[src/rtl/lcd_text_pkg.sv]
// Shared constants, FSM encodings and the text-row base-address helper for the
// LCD text-mode line fetch path.
package lcd_text_pkg;

    localparam int COLS      = 80;
    localparam int ROWS      = 30;
    localparam int GLYPH_H   = 16;
    localparam int LCD_WIDTH = 640;

    localparam logic [9:0] VIS_LINES = 10'(ROWS * GLYPH_H);

    typedef enum logic [1:0] {
        IDLE  = 2'd0,
        PRIME = 2'd1,
        SHIFT = 2'd2
    } main_state_t;

    typedef enum logic [1:0] {
        PF_IDLE = 2'd0,
        PF_FONT = 2'd1,
        PF_CAPT = 2'd2,
        PF_FULL = 2'd3
    } pf_state_t;

    // trow*80 computed as trow*64 + trow*16.
    function automatic logic [11:0] row_base(input logic [9:0] line_idx);
        return {line_idx[9:4], 6'b000000} + {2'b00, line_idx[9:4], 4'b0000};
    endfunction

endpackage

[src/rtl/glyph_shifter.sv]
// Glyph row serialiser: an 8-bit shift register fed from a one-entry holding
// register, emitting bit 7 first.
module glyph_shifter (
    input  logic       clk,
    input  logic       rst,
    input  logic       flush,
    input  logic       load,
    input  logic [7:0] glyph,
    input  logic       advance,
    output logic       pix,
    output logic       hold_v,
    output logic       consume,
    output logic       empty,
    output logic       last_bit
);

    logic [7:0] r_sreg;
    logic [7:0] r_hold;
    logic [2:0] r_cnt;
    logic       r_empty;
    logic       r_hold_v;

    // When empty, the first bit comes straight from the holding register so a
    // freshly captured glyph can be written without a bubble cycle.
    assign pix      = r_empty ? r_hold[7] : r_sreg[7];
    assign empty    = r_empty;
    assign hold_v   = r_hold_v;
    assign last_bit = !r_empty && (r_cnt == 3'd7);
    assign consume  = advance && r_hold_v && (r_empty || last_bit);

    always_ff @(posedge clk or posedge rst) begin
        if (rst) begin
            r_sreg   <= 8'd0;
            r_hold   <= 8'd0;
            r_cnt    <= 3'd0;
            r_empty  <= 1'b1;
            r_hold_v <= 1'b0;
        end else if (flush) begin
            r_sreg   <= 8'd0;
            r_hold   <= 8'd0;
            r_cnt    <= 3'd0;
            r_empty  <= 1'b1;
            r_hold_v <= 1'b0;
        end else begin
            if (advance) begin
                if (r_empty) begin
                    r_sreg  <= {r_hold[6:0], 1'b0};
                    r_cnt   <= 3'd1;
                    r_empty <= 1'b0;
                end else if (r_cnt == 3'd7) begin
                    if (r_hold_v) begin
                        r_sreg <= r_hold;
                        r_cnt  <= 3'd0;
                    end else begin
                        r_empty <= 1'b1;
                    end
                end else begin
                    r_sreg <= {r_sreg[6:0], 1'b0};
                    r_cnt  <= r_cnt + 3'd1;
                end
            end
            if (load) begin
                r_hold   <= glyph;
                r_hold_v <= 1'b1;
            end else if (consume) begin
                r_hold_v <= 1'b0;
            end
        end
    end

endmodule

[src/rtl/text_line_fetch_ctrl.sv]
// Text-mode line scheduler: fetches character codes and glyph rows for each
// visible line, serialises them into pixels and shares the text RAM with a host.
module text_line_fetch_ctrl
    import lcd_text_pkg::*;
#(
    parameter logic [23:0] FG_COLOR = 24'hFFFFFF,
    parameter logic [23:0] BG_COLOR = 24'h000000
) (
    input  logic        pixel_clk,
    input  logic        rst,
    input  logic        line_start,
    input  logic [9:0]  line_idx,
    input  logic        fifo_full,
    output logic        px_wr,
    output logic [23:0] px_data,
    output logic        tr_en,
    output logic        tr_we,
    output logic [11:0] tr_addr,
    output logic [7:0]  tr_wdata,
    input  logic [7:0]  tr_rdata,
    output logic        fr_en,
    output logic [11:0] fr_addr,
    input  logic [7:0]  fr_rdata,
    input  logic        host_req,
    input  logic [11:0] host_addr,
    input  logic [7:0]  host_data,
    output logic        host_ack,
    output logic        line_done,
    output logic        line_overrun
);

    main_state_t r_state, w_state_nx;
    pf_state_t   r_pf, w_pf_nx;

    logic [11:0] r_row_base;
    logic [3:0]  r_line_lo;
    logic [6:0]  r_col;
    logic        r_col_pend;
    logic [9:0]  r_px_cnt;
    logic        r_line_done;
    logic        r_overrun;

    logic        w_ls;
    logic        w_ls_valid;
    logic        w_busy;
    logic        w_pf_issue;
    logic        w_fetch_tr;
    logic [11:0] w_fetch_addr;
    logic        w_grant;
    logic        w_px_wr;
    logic        w_last_px;
    logic        w_load;
    logic        w_pix;
    logic        w_hold_v;
    logic        w_consume;
    logic        w_empty;
    logic        w_last_bit;

    assign w_ls       = line_start && !rst;
    assign w_ls_valid = w_ls && (line_idx < VIS_LINES);
    assign w_busy     = (r_state != IDLE);

    // The first column is read in the line_start cycle itself, straight from the
    // incoming line index, so the first pixel lands three cycles later.
    assign w_pf_issue   = (r_pf == PF_IDLE) && w_busy && r_col_pend && !w_ls;
    assign w_fetch_tr   = w_ls_valid || w_pf_issue;
    assign w_fetch_addr = w_ls_valid ? row_base(line_idx) : (r_row_base + {5'd0, r_col});
    assign w_grant      = host_req && !rst && !w_fetch_tr;

    assign w_load    = (r_pf == PF_CAPT) && !w_ls;
    assign w_px_wr   = w_busy && !w_ls && !fifo_full && (w_hold_v || !w_empty);
    assign w_last_px = w_px_wr && (r_px_cnt == 10'(LCD_WIDTH - 1));

    glyph_shifter u_shifter (
        .clk      (pixel_clk),
        .rst      (rst),
        .flush    (w_ls),
        .load     (w_load),
        .glyph    (fr_rdata),
        .advance  (w_px_wr),
        .pix      (w_pix),
        .hold_v   (w_hold_v),
        .consume  (w_consume),
        .empty    (w_empty),
        .last_bit (w_last_bit)
    );

    always_comb begin
        w_state_nx = r_state;
        w_pf_nx    = r_pf;
        if (w_ls) begin
            w_state_nx = w_ls_valid ? PRIME : IDLE;
            w_pf_nx    = w_ls_valid ? PF_FONT : PF_IDLE;
        end else begin
            case (r_state)
                IDLE:    w_state_nx = IDLE;
                PRIME:   if (w_px_wr) w_state_nx = SHIFT;
                SHIFT:   if (w_last_px) w_state_nx = IDLE;
                default: w_state_nx = IDLE;
            endcase
            case (r_pf)
                PF_IDLE: if (w_pf_issue) w_pf_nx = PF_FONT;
                PF_FONT: w_pf_nx = PF_CAPT;
                PF_CAPT: w_pf_nx = PF_FULL;
                PF_FULL: if (w_consume) w_pf_nx = PF_IDLE;
                default: w_pf_nx = PF_IDLE;
            endcase
        end
    end

    always_ff @(posedge pixel_clk or posedge rst) begin
        if (rst) begin
            r_state     <= IDLE;
            r_pf        <= PF_IDLE;
            r_row_base  <= 12'd0;
            r_line_lo   <= 4'd0;
            r_col       <= 7'd0;
            r_col_pend  <= 1'b0;
            r_px_cnt    <= 10'd0;
            r_line_done <= 1'b0;
            r_overrun   <= 1'b0;
        end else begin
            r_state     <= w_state_nx;
            r_pf        <= w_pf_nx;
            r_line_done <= w_last_px;
            r_overrun   <= w_ls && w_busy;
            if (w_ls) begin
                r_row_base <= row_base(line_idx);
                r_line_lo  <= line_idx[3:0];
                r_col      <= 7'd1;
                r_col_pend <= w_ls_valid;
                r_px_cnt   <= 10'd0;
            end else begin
                if (w_pf_issue) begin
                    r_col <= r_col + 7'd1;
                    if (r_col == 7'(COLS - 1)) r_col_pend <= 1'b0;
                end
                if (w_px_wr) r_px_cnt <= r_px_cnt + 10'd1;
            end
        end
    end

    always_comb begin
        tr_addr  = 12'd0;
        tr_wdata = 8'd0;
        if (w_fetch_tr) begin
            tr_addr = w_fetch_addr;
        end else if (w_grant) begin
            tr_addr  = host_addr;
            tr_wdata = host_data;
        end
    end

    assign tr_en        = w_fetch_tr || w_grant;
    assign tr_we        = w_grant;
    assign host_ack     = w_grant;
    assign fr_en        = (r_pf == PF_FONT) && !w_ls;
    assign fr_addr      = fr_en ? {tr_rdata, r_line_lo} : 12'd0;
    assign px_wr        = w_px_wr;
    assign px_data      = w_px_wr ? (w_pix ? FG_COLOR : BG_COLOR) : 24'd0;
    assign line_done    = r_line_done;
    assign line_overrun = r_overrun;

endmodule

[config.mk]
export PLATFORM = ihp-sg13g2
export DESIGN_NAME = text_line_fetch_ctrl
export DESIGN_NICKNAME = d
export VERILOG_FILES = /design/src/rtl/lcd_text_pkg.sv /design/src/rtl/glyph_shifter.sv /design/src/rtl/text_line_fetch_ctrl.sv
export SDC_FILE = /design/constraint.sdc
export NUM_CORES = 1
export LEC_CHECK = 0
export BUFFER_PORTS_ARGS = -buffer_cell sg13g2_buf_4
export CAP_MARGIN = 20
export CORE_MARGIN = 20
export CORE_UTILIZATION = 45
export CTS_CLUSTER_SIZE = 7
export DETAILED_ROUTE_END_ITERATION = 16
export GPL_ROUTABILITY_DRIVEN = 0
export GPL_TIMING_DRIVEN = 1
export PLACE_DENSITY = 0.81
export SLEW_MARGIN = 5
export SYNTH_ARGS = -nofsm -noshare
export SYNTH_HDL_FRONTEND = slang
export SYNTH_SLANG_ARGS = --single-unit
[constraint.sdc]
create_clock -name pixel_clk -period 4.77 [get_ports pixel_clk]
set_input_delay 1.1925 -clock pixel_clk [delete_from_list [all_inputs] [get_ports pixel_clk]]
set_output_delay 1.1925 -clock pixel_clk [all_outputs]
set_load 0.1 [all_outputs]
==> results.sh, run 1 <==
export IMPL_die_h_um=159
export IMPL_synth_cell_types=32
export IMPL_stdcell_count=550
export IMPL_ys_seq_elements=57
export IMPL_antenna_found_initial=0
export IMPL_critical_path_buf_inv_count=5
export IMPL_hp_start="u_shifter.r_sreg[5]$_DFFE_PP0P_"
export IMPL_drtIter0Drc=148
export IMPL_relSlewSlack=0.862
export IMPL_numCtsBuffers=17
export IMPL_crit_path_cell_trace="buf_4, nor2b_2, buf_1, nor3_2, nor3_2, buf_1, buf_1, and2_1, buf_4"
export IMPL_placedCellCount=526
export IMPL_rows=30
export IMPL_design_area_mm2=0.00830
export IMPL_required_ns=3.58
export IMPL_grt_max_degree=17
export IMPL_ctsResizeCount=0
export IMPL_outcome="finished with violations"
export IMPL_power_density_mw_per_mm2=186
export IMPL_synth_cells=423
export IMPL_fin_skew_ns=0.00617
export IMPL_synth_common_cells="60 x nand2_1, 57 x dfrbpq_1, 43 x o21ai_1"
export IMPL_arrival_ns=2.67
export IMPL_viasPerCell=5.86
export IMPL_dr_pass1_iters=4
export IMPL_holdPathEnd="u_shifter.r_sreg[5]$_DFFE_PP0P_"
export IMPL_place_area_mm2=0.00787
export IMPL_grt_util_metal2=0.202
export IMPL_antenna_cells=0
export IMPL_portBuffers=113
export IMPL_rsz0062_at_grt="no"
export IMPL_clockRootBuffer="buf_4"
export IMPL_crit_type="input pin to output port"
export IMPL_core_area_mm2=0.0134
export IMPL_slew_viol_final=0
export IMPL_design_portCount=114
export IMPL_cpMaxStageDelayCell="nor3_2"
export IMPL_cts_hold_fix_buffers=0
export IMPL_cts_post_setup_buffers_inserted=0
export IMPL_yosysMostFrequentCell="nand2_1"
export IMPL_synthesis_nets=474
export IMPL_hold_path_class="flop to flop"
export IMPL_r2r_start="r_state[1]$_DFFE_PP0P_"
export IMPL_maxCapViolCount=0
export IMPL_grt_pass1_vias=3302
export IMPL_gr_total_overflow=0
export IMPL_clkLatencyLatePin_ns=0.32
export IMPL_end_kind="output port"
export IMPL_vias=3224
export IMPL_setup_violations_final=0
export IMPL_netlist_top_cells_area="dfrbpq_1 44%, nand2_1 6.8%, o21ai_1 6.1%"
export IMPL_synth_top_area_cell="dfrbpq_1"
export IMPL_ys_seq_area_frac=0.438
export IMPL_drt_total_wl_um=14000
export IMPL_cts_sinks=57
export IMPL_finalSetupTns_ns=0
export IMPL_wire_per_inst_um=25.4
export IMPL_ys_warn_count=1
export IMPL_area_growth_pct=30.3
export IMPL_syn_area_mm2=0.00637
export IMPL_use_metal4=0
export IMPL_die_area_mm2=0.0253
export IMPL_drive_gt1_frac=0.253
export IMPL_ant_nets=0
export IMPL_crit_path_max_fanout=8
export IMPL_cp_start_kind="input pin"
export IMPL_total_power_mw=1.54
export IMPL_clk_pin_slew_ns=0.03
export IMPL_critPathTopFamily="buffers and inverters"
export IMPL_htree_levels=4
export IMPL_reg2reg_to="r_col[3]$_DFFE_PP0P_"
export IMPL_period_minus_slack_ns=3.87
export IMPL_nets=596
export IMPL_tightest_slew_ns=0.347
export IMPL_drc=0
export IMPL_synthFlopType="dfrbpq_1"
export IMPL_die_w_um=159
export IMPL_cp_common_cell="buf_1"
export IMPL_grtUsageTotal=0.0764
export IMPL_hold_depth=2
export IMPL_reg2reg_depth=6
export IMPL_fanout_violations=1
export IMPL_synth_top_cell_area_share=0.438
export IMPL_tapCellCount=0
export IMPL_worst_slack_ns=0.903
export IMPL_busiest_layer="Metal2"
export IMPL_max_freq_mhz=259
export IMPL_cts_tree="done"
export IMPL_finalCritPeriodShare=0.811
export IMPL_hold_viol=0
export IMPL_hpwlAfterDp_um=11600
export IMPL_post_place_ws_ns=0.908
export IMPL_start_util=0.474
export IMPL_fillers=681
export IMPL_leakage_nw=389
export IMPL_cts_buffer_depth=2
export IMPL_max_stage_delay_ns=0.26
export IMPL_vdd_ir_drop_max_mv=3.94
export IMPL_grt_pass1_wl_um=22300
export IMPL_metal3_usage=0.114
export IMPL_postSynthAreaPerCell_um2=15.1
export IMPL_rrSetupSlack_ns=3.44
export IMPL_violations="max-fanout violations"
metal layers:
metal | up-vias | routed length [um]
Metal5 | - | 0
Metal3 | 66 | 5860
Metal1 | 1692 | -
Metal4 | 0 | 316
Metal2 | 1466 | 7790
how the worst max path moves through the flow:
stage	start	to	slack [ns]	cells past startpoint
2_1_floorplan	rst	tr_addr[0]	0.45	5
3_3_place_gp	line_start	tr_addr[0]	1.02	9
3_5_place_dp	line_start	tr_wdata[7]	0.91	9
4_1_cts	line_start	tr_wdata[7]	0.90	9
5_1_grt	line_start	tr_wdata[7]	0.77	9
6_report	line_start	tr_wdata[7]	0.90	9
stage by stage:
stage / hold WS (ns) / utilization
finish: 0.294 / 0.617
global route: 0.305 / 0.617
CTS: 0.295 / 0.617
detailed placement: 0.287 / 0.585
global placement: 0.276 / 0.585
floorplan: 0.262 / -
registers in the layout (all words and copies together), names as in the netlist:
register,cells
line_done,1
line_overrun,1
r_col,7
r_col_pend,1
r_line_lo,4
r_pf,2
r_px_cnt,10
r_row_base,8
r_state,2
u_shifter.empty,1
u_shifter.hold_v,1
u_shifter.r_cnt,3
u_shifter.r_hold,8
u_shifter.r_sreg,8
layout by cell type (no fill, tap or decap), types with 4 or more instances in the layout:
master	count
nor3_1	4
nand2_1	60
buf_8	16
a22oi_1	11
mux2_1	21
dfrbpq_1	57
a21oi_1	16
buf_1	39
nand3_1	14
nand2b_1	5
and2_1	25
nor3_2	5
xnor2_1	14
and3_1	4
xor2_1	14
o21ai_1	43
a21o_1	4
nor2_1	30
buf_4	114
inv_1	22
nand4_1	11
or2_1	6
kinds of logic after synthesis:
| kind of cell | after synthesis | share of synthesized area |
|---|---|---|
| AND/OR/NAND/NOR | 177 | 0.245 |
| AO/OA/AOI/OAI | 75 | 0.113 |
| buffers and inverters | 65 | 0.0806 |
| flip-flops | 57 | 0.438 |
| XOR/XNOR | 28 | 0.0638 |
| multiplexers | 21 | 0.0598 |
power breakdown:
part | switching, mW | total [mW] | internal [mW]
clock | 0.135 | 0.391 | 0.256
combinational | 0.235 | 0.369 | 0.134
sequential | 0.0414 | 0.783 | 0.741
worst min-delay path, stage by stage, from the launching register on:
cell and delay, ns:
dfrbpq_1 0.18, nand2_1 0.04, o21ai_1 0.05
cell type report:
cell class	count	area [um2]	area share
Multi-Input combinational cell	301	3070	0.369
Timing Repair Buffer	152	1920	0.232
Sequential cell	57	2790	0.336
Inverter	16	88.9	0.0107
Clock inverter	7	38.1	0.00459
Clock buffer	17	392	0.0472
No activity file was read; power rests on OpenSTA's default activity.
==> run 2, diff against run 1 <==
==> constraint.sdc (replaced) <==
create_clock -name pixel_clk -period 3.8 [get_ports pixel_clk]
set_input_delay 0.95 -clock pixel_clk [delete_from_list [all_inputs] [get_ports pixel_clk]]
set_output_delay 0.95 -clock pixel_clk [all_outputs]
set_load 0.1 [all_outputs]
==> run 2 against run 1 <==
  * The run still ends with max-fanout violations unresolved
  * Combinational power up 25%
  * Die area unchanged
  * Clock skew down 0.0033 ns
  * Critical path type unchanged
  * Largest power group unchanged
  * Highest routed layer unchanged
==> results.sh, run 2 (same netlist as run 1, synthesis figures left out) <==
export IMPL_reg2reg_to="r_col[3]$_DFFE_PP0P_"
export IMPL_nets=594
export IMPL_crit_path_max_fanout=8
export IMPL_grt_max_degree=17
export IMPL_clkLatencyLatePin_ns=0.33
export IMPL_rows=30
export IMPL_maxCapViolCount=0
export IMPL_final_cell_mix="114 x buf_4, 60 x nand2_1, 57 x dfrbpq_1"
export IMPL_cts_buffer_depth=2
export IMPL_grt_pass1_vias=3209
export IMPL_cts_sinks=57
export IMPL_mostFrequentLayoutCell="buf_4"
export IMPL_cp_startpoint="rst"
export IMPL_clk_pin_slew_ns=0.03
export IMPL_largest_register="r_px_cnt"
export IMPL_cts_hold_fix_buffers=0
export IMPL_slew_viol_final=0
export IMPL_clockRootBuffer="buf_4"
export IMPL_core_area_mm2=0.0134
export IMPL_portBuffers=113
export IMPL_die_area_mm2=0.0253
export IMPL_arrival_ns=2.25
export IMPL_numCtsBuffers=17
export IMPL_outcome="finished with violations"
export IMPL_die_w_um=159
export IMPL_max_stage_delay_ns=0.25
export IMPL_rsz0062_at_grt="no"
export IMPL_tapCellCount=0
export IMPL_crit_path_end="px_data[23]"
export IMPL_cp_depth=7
export IMPL_antenna_cells=0
export IMPL_htree_levels=4
export IMPL_leakage_nw=389
export IMPL_dr_pass1_iters=4
export IMPL_cts_post_setup_buffers_inserted=0
export IMPL_gr_total_overflow=0
export IMPL_cpMaxStageDelayCell="nor2_1"
export IMPL_wl_metal2_um=7520
export IMPL_ctsResizeCount=0
export IMPL_critical_path_buf_inv_count=4
export IMPL_end_kind="output port"
export IMPL_vias=3188
export IMPL_cts_tree="done"
export IMPL_antenna_found_initial=0
export IMPL_power_density_mw_per_mm2=234
export IMPL_grt_pass1_wl_um=21700
export IMPL_setup_violations_final=0
export IMPL_area_growth_pct=30.1
export IMPL_hpwlAfterDp_um=11100
export IMPL_reg2reg_depth=6
export IMPL_fanout_violations=1
export IMPL_die_h_um=159
export IMPL_cp_start_kind="input pin"
export IMPL_violations="max-fanout violations"
export IMPL_drc=0
export IMPL_design_portCount=114
export IMPL_grtUsageTotal=0.0746
export IMPL_rrSetupSlack_ns=2.46
export IMPL_critPathTopFamily="buffers and inverters"
export IMPL_ant_nets=0
export IMPL_finalSetupTns_ns=0
export IMPL_start_util=0.474
export IMPL_drt_total_wl_um=13400
export IMPL_relSlewSlack=0.856
export IMPL_total_power_mw=1.94
export IMPL_vdd_ir_drop_max_mv=5.80
export IMPL_drive_gt1_frac=0.255
export IMPL_finalCritPeriodShare=0.842
export IMPL_period_minus_slack_ns=3.20
export IMPL_wire_per_inst_um=24.5
export IMPL_largest_reg_flops=10
export IMPL_wl_metal4_um=380
export IMPL_max_freq_mhz=312
export IMPL_viasPerCell=5.82
export IMPL_crit_path_cell_trace="buf_4, nand2b_1, nand4_1, nor2_1, buf_1, buf_1, buf_4"
export IMPL_fin_skew_ns=0.00288
export IMPL_crit_type="input pin to output port"
export IMPL_tightest_slew_ns=0.361
export IMPL_r2r_start="r_state[1]$_DFFE_PP0P_"
export IMPL_hold_viol=0
export IMPL_hold_path_class="flop to flop"
export IMPL_drtIter0Drc=219
export IMPL_required_ns=2.85
export IMPL_dr_wl_metal3_um=5540
[run 2: power by group]
part           total [mW]  switching, mW  internal (mW)
Sequential          0.981         0.0508          0.930
Clock               0.496          0.174          0.322
Combinational       0.460          0.292          0.168
[run 2: routing by layer]
layer	GRT usage	share of wire	vias up
Metal5	0	0	-
Metal4	0	0.028	0
Metal3	0.108	0.41	70
Metal2	0.203	0.56	1428
Metal1	-	-	1690
[run 2: area by class of cell]
type / count / area [um2]
fillers: 674 / 5160
multi-input cells: 301 / 3070
flip-flops and latches: 57 / 2790
repair buffers: 150 / 1910
clock buffers: 17 / 392
inverters: 16 / 90.7
clock inverters: 7 / 38.1
[run 2: worst min-delay path by stage]
stage,from,to,slack (ns),cells after the start
after floorplan,u_shifter.r_cnt[2]$_DFFE_PP0P_,u_shifter.r_cnt[2]$_DFFE_PP0P_,0.26,2
after global placement,u_shifter.r_cnt[2]$_DFFE_PP0P_,u_shifter.r_cnt[2]$_DFFE_PP0P_,0.28,2
after detailed placement,u_shifter.r_cnt[2]$_DFFE_PP0P_,u_shifter.r_cnt[2]$_DFFE_PP0P_,0.28,2
after CTS,u_shifter.r_cnt[2]$_DFFE_PP0P_,u_shifter.r_cnt[2]$_DFFE_PP0P_,0.29,2
after global routing,r_px_cnt[3]$_DFFE_PP0P_,r_px_cnt[3]$_DFFE_PP0P_,0.30,1
final,u_shifter.r_cnt[2]$_DFFE_PP0P_,u_shifter.r_cnt[2]$_DFFE_PP0P_,0.29,2
[run 2: worst register-to-register path: stages (launching register included)]
cell      delay (ns)
dfrbpq_1        0.23
o21ai_1         0.19
nor3_2          0.25
buf_1           0.20
nand4_1         0.17
xor2_1          0.13
nor2_1          0.05
[run 2: through the flow]
step	utilization	hold WS, ns	area [um2]	worst slack (ns)	instances
after floorplan	-	0.262	6370	0.104	423
after global placement	0.584	0.277	7860	0.655	524
after detailed placement	0.584	0.282	7860	0.585	524
after CTS	0.616	0.291	8290	0.575	548
after global routing	0.616	0.305	8290	0.454	548
final	0.616	0.292	8290	0.600	548
==> run 3, diff against run 2 <==
==> constraint.sdc (replaced) <==
create_clock -name pixel_clk -period 3.2 [get_ports pixel_clk]
set_input_delay 0.8 -clock pixel_clk [delete_from_list [all_inputs] [get_ports pixel_clk]]
set_output_delay 0.8 -clock pixel_clk [all_outputs]
set_load 0.1 [all_outputs]
==> run 3 against run 2 <==
  * The flow still finishes with violations (max-fanout violations)
  * Hold slack got worse by 0.0061 ns
  * Highest routed layer unchanged
  * Power rose by 19%
  * Clock power rose by 18%
  * Register-to-register slack got worse by 0.61 ns
  * Setup slack got worse by 0.20 ns
  * Clock skew barely moved
  * First-iteration DRC count fell by 4.1%
  * Non-clock buffer count rose by 4
  * Count of clock-buffer cells in the layout did not move
  * Cell count rose by 0.73%
==> results.sh, run 3 (same netlist as run 1, synthesis figures left out) <==
export IMPL_clockRootBuffer="buf_4"
export IMPL_crit_path_max_fanout=8
export IMPL_final_cell_mix="114 x buf_4, 60 x nand2_1, 57 x dfrbpq_1"
export IMPL_ant_nets=0
export IMPL_maxCapViolCount=0
export IMPL_crit_type="input pin to output port"
export IMPL_drt_total_wl_um=13400
export IMPL_p_sw_frac=0.266
export IMPL_vdd_ir_drop_max_mv=9.18
export IMPL_vias=3177
export IMPL_largest_register="r_px_cnt"
export IMPL_clockPowerShare=0.255
export IMPL_power_frac_seq=0.507
export IMPL_leakage_nw=391
export IMPL_cts_hold_fix_buffers=0
export IMPL_cts_sinks=57
export IMPL_required_ns=2.40
export IMPL_fanout_violations=1
export IMPL_hold_path_class="flop to flop"
export IMPL_clkLatencyLatePin_ns=0.33
export IMPL_htree_levels=4
export IMPL_wl_metal2_um=7620
export IMPL_cts_tree="done"
export IMPL_grtUsageTotal=0.0733
export IMPL_end_kind="output port"
export IMPL_slew_viol_final=0
export IMPL_drive_gt1_frac=0.257
export IMPL_grt_pass1_wl_um=21500
export IMPL_die_area_mm2=0.0253
export IMPL_arrival_ns=2.00
export IMPL_start_util=0.474
export IMPL_wl_metal4_um=417
export IMPL_finalSetupTns_ns=0
export IMPL_largest_reg_flops=10
export IMPL_nets=598
export IMPL_period_minus_slack_ns=2.80
export IMPL_fillers=660
export IMPL_setup_violations_final=0
export IMPL_grt_max_degree=17
export IMPL_cts_buffer_depth=2
export IMPL_mostFrequentLayoutCell="buf_4"
export IMPL_place_area_mm2=0.00789
export IMPL_tapCellCount=0
export IMPL_relSlewSlack=0.852
export IMPL_hpwlAfterDp_um=11000
export IMPL_drtIter0Drc=210
export IMPL_dr_pass1_iters=4
export IMPL_cp_start_kind="input pin"
export IMPL_drc=0
export IMPL_power_density_mw_per_mm2=276
export IMPL_power_report_internal_total_mw=1.69
export IMPL_cts_post_setup_buffers_inserted=0
export IMPL_wire_per_inst_um=24.3
export IMPL_reg2reg_depth=6
export IMPL_ctsResizeCount=0
export IMPL_dr_wl_metal3_um=5380
export IMPL_antenna_found_initial=0
export IMPL_rsz0062_at_grt="no"
export IMPL_portBuffers=113
export IMPL_numCtsBuffers=17
export IMPL_rows=30
export IMPL_gr_total_overflow=0
export IMPL_fin_hold_ws_ns=0.286
export IMPL_design_area_mm2=0.00832
export IMPL_design_portCount=114
export IMPL_die_w_um=159
export IMPL_finalCritPeriodShare=0.874
export IMPL_core_area_mm2=0.0134
export IMPL_grt_pass1_vias=3287
export IMPL_outcome="finished with violations"
export IMPL_violations="max-fanout violations"
export IMPL_area_growth_pct=30.6
export IMPL_switchingPower_uw=613
export IMPL_max_freq_mhz=357
export IMPL_hold_depth=2
export IMPL_viasPerCell=5.76
export IMPL_fin_skew_ns=0.00331
export IMPL_antenna_cells=0
export IMPL_tightest_slew_ns=0.370
export IMPL_hold_viol=0
export IMPL_clk_pin_slew_ns=0.03
export IMPL_comb_power_share=0.238
export IMPL_die_h_um=159
==> run 3: routing by layer <==
metal,GRT usage,up-vias,share of wire
Metal5,0,-,0
Metal3,0.106,57,0.40
Metal2,0.195,1418,0.57
Metal1,-,1702,-
Metal4,0.00303,0,0.031
==> run 3: layout make-up <==
| cell class | count | area [um2] | share of cell area |
|---|---|---|---|
| multi-input cells | 301 | 3070 | 0.369 |
| repair buffers | 154 | 1940 | 0.233 |
| inverters | 16 | 90.7 | 0.0109 |
| clock buffers | 17 | 392 | 0.0471 |
| clock inverters | 7 | 38.1 | 0.00458 |
| flip-flops and latches | 57 | 2790 | 0.336 |
==> run 3: worst paths after layout <==
check                                          startpoint  slack [ns]                               to
max                                            line_start        0.40                      tr_addr[10]
min in group asynchronous                             rst        0.90             r_col[1]$_DFFE_PP0P_
max reg2reg                        r_state[0]$_DFFE_PP0P_        1.85          r_px_cnt[9]$_DFFE_PP0P_
max in group asynchronous                             rst        1.53  u_shifter.r_sreg[5]$_DFFE_PP0P_
min                        u_shifter.r_cnt[2]$_DFFE_PP0P_        0.29   u_shifter.r_cnt[2]$_DFFE_PP0P_
min reg2reg                u_shifter.r_cnt[2]$_DFFE_PP0P_        0.29   u_shifter.r_cnt[2]$_DFFE_PP0P_
==> run 3: power groups by stage <==
| stage | clock (mW) | combinational, mW | sequential (mW) |
|---|---|---|---|
| after floorplan | 0 | 0.409 | 1.16 |
| after global placement | 0 | 0.539 | 1.17 |
| after detailed placement | 0 | 0.547 | 1.18 |
| after CTS | 0.595 | 0.549 | 1.17 |
| after global routing | 0.626 | 0.584 | 1.18 |
| final | 0.587 | 0.548 | 1.17 |
==> run 3: through the flow <==
stage / total power, mW / setup slack [ns] / util / instances
floorplan: 1.57 / 0.152 / - / 423
global placement: 1.71 / 0.425 / 0.587 / 528
detailed placement: 1.72 / 0.410 / 0.587 / 528
CTS: 2.31 / 0.392 / 0.619 / 552
global route: 2.39 / 0.277 / 0.619 / 552
finish: 2.30 / 0.402 / 0.619 / 552
==> run 3: worst max-delay path, cell delays in order <==
cell     delay (ns)
buf_4          0.07
nor2b_2        0.22
buf_1          0.23
or3_1          0.21
nand4_1        0.13
o21ai_1        0.06
a21o_1         0.11
buf_4          0.17
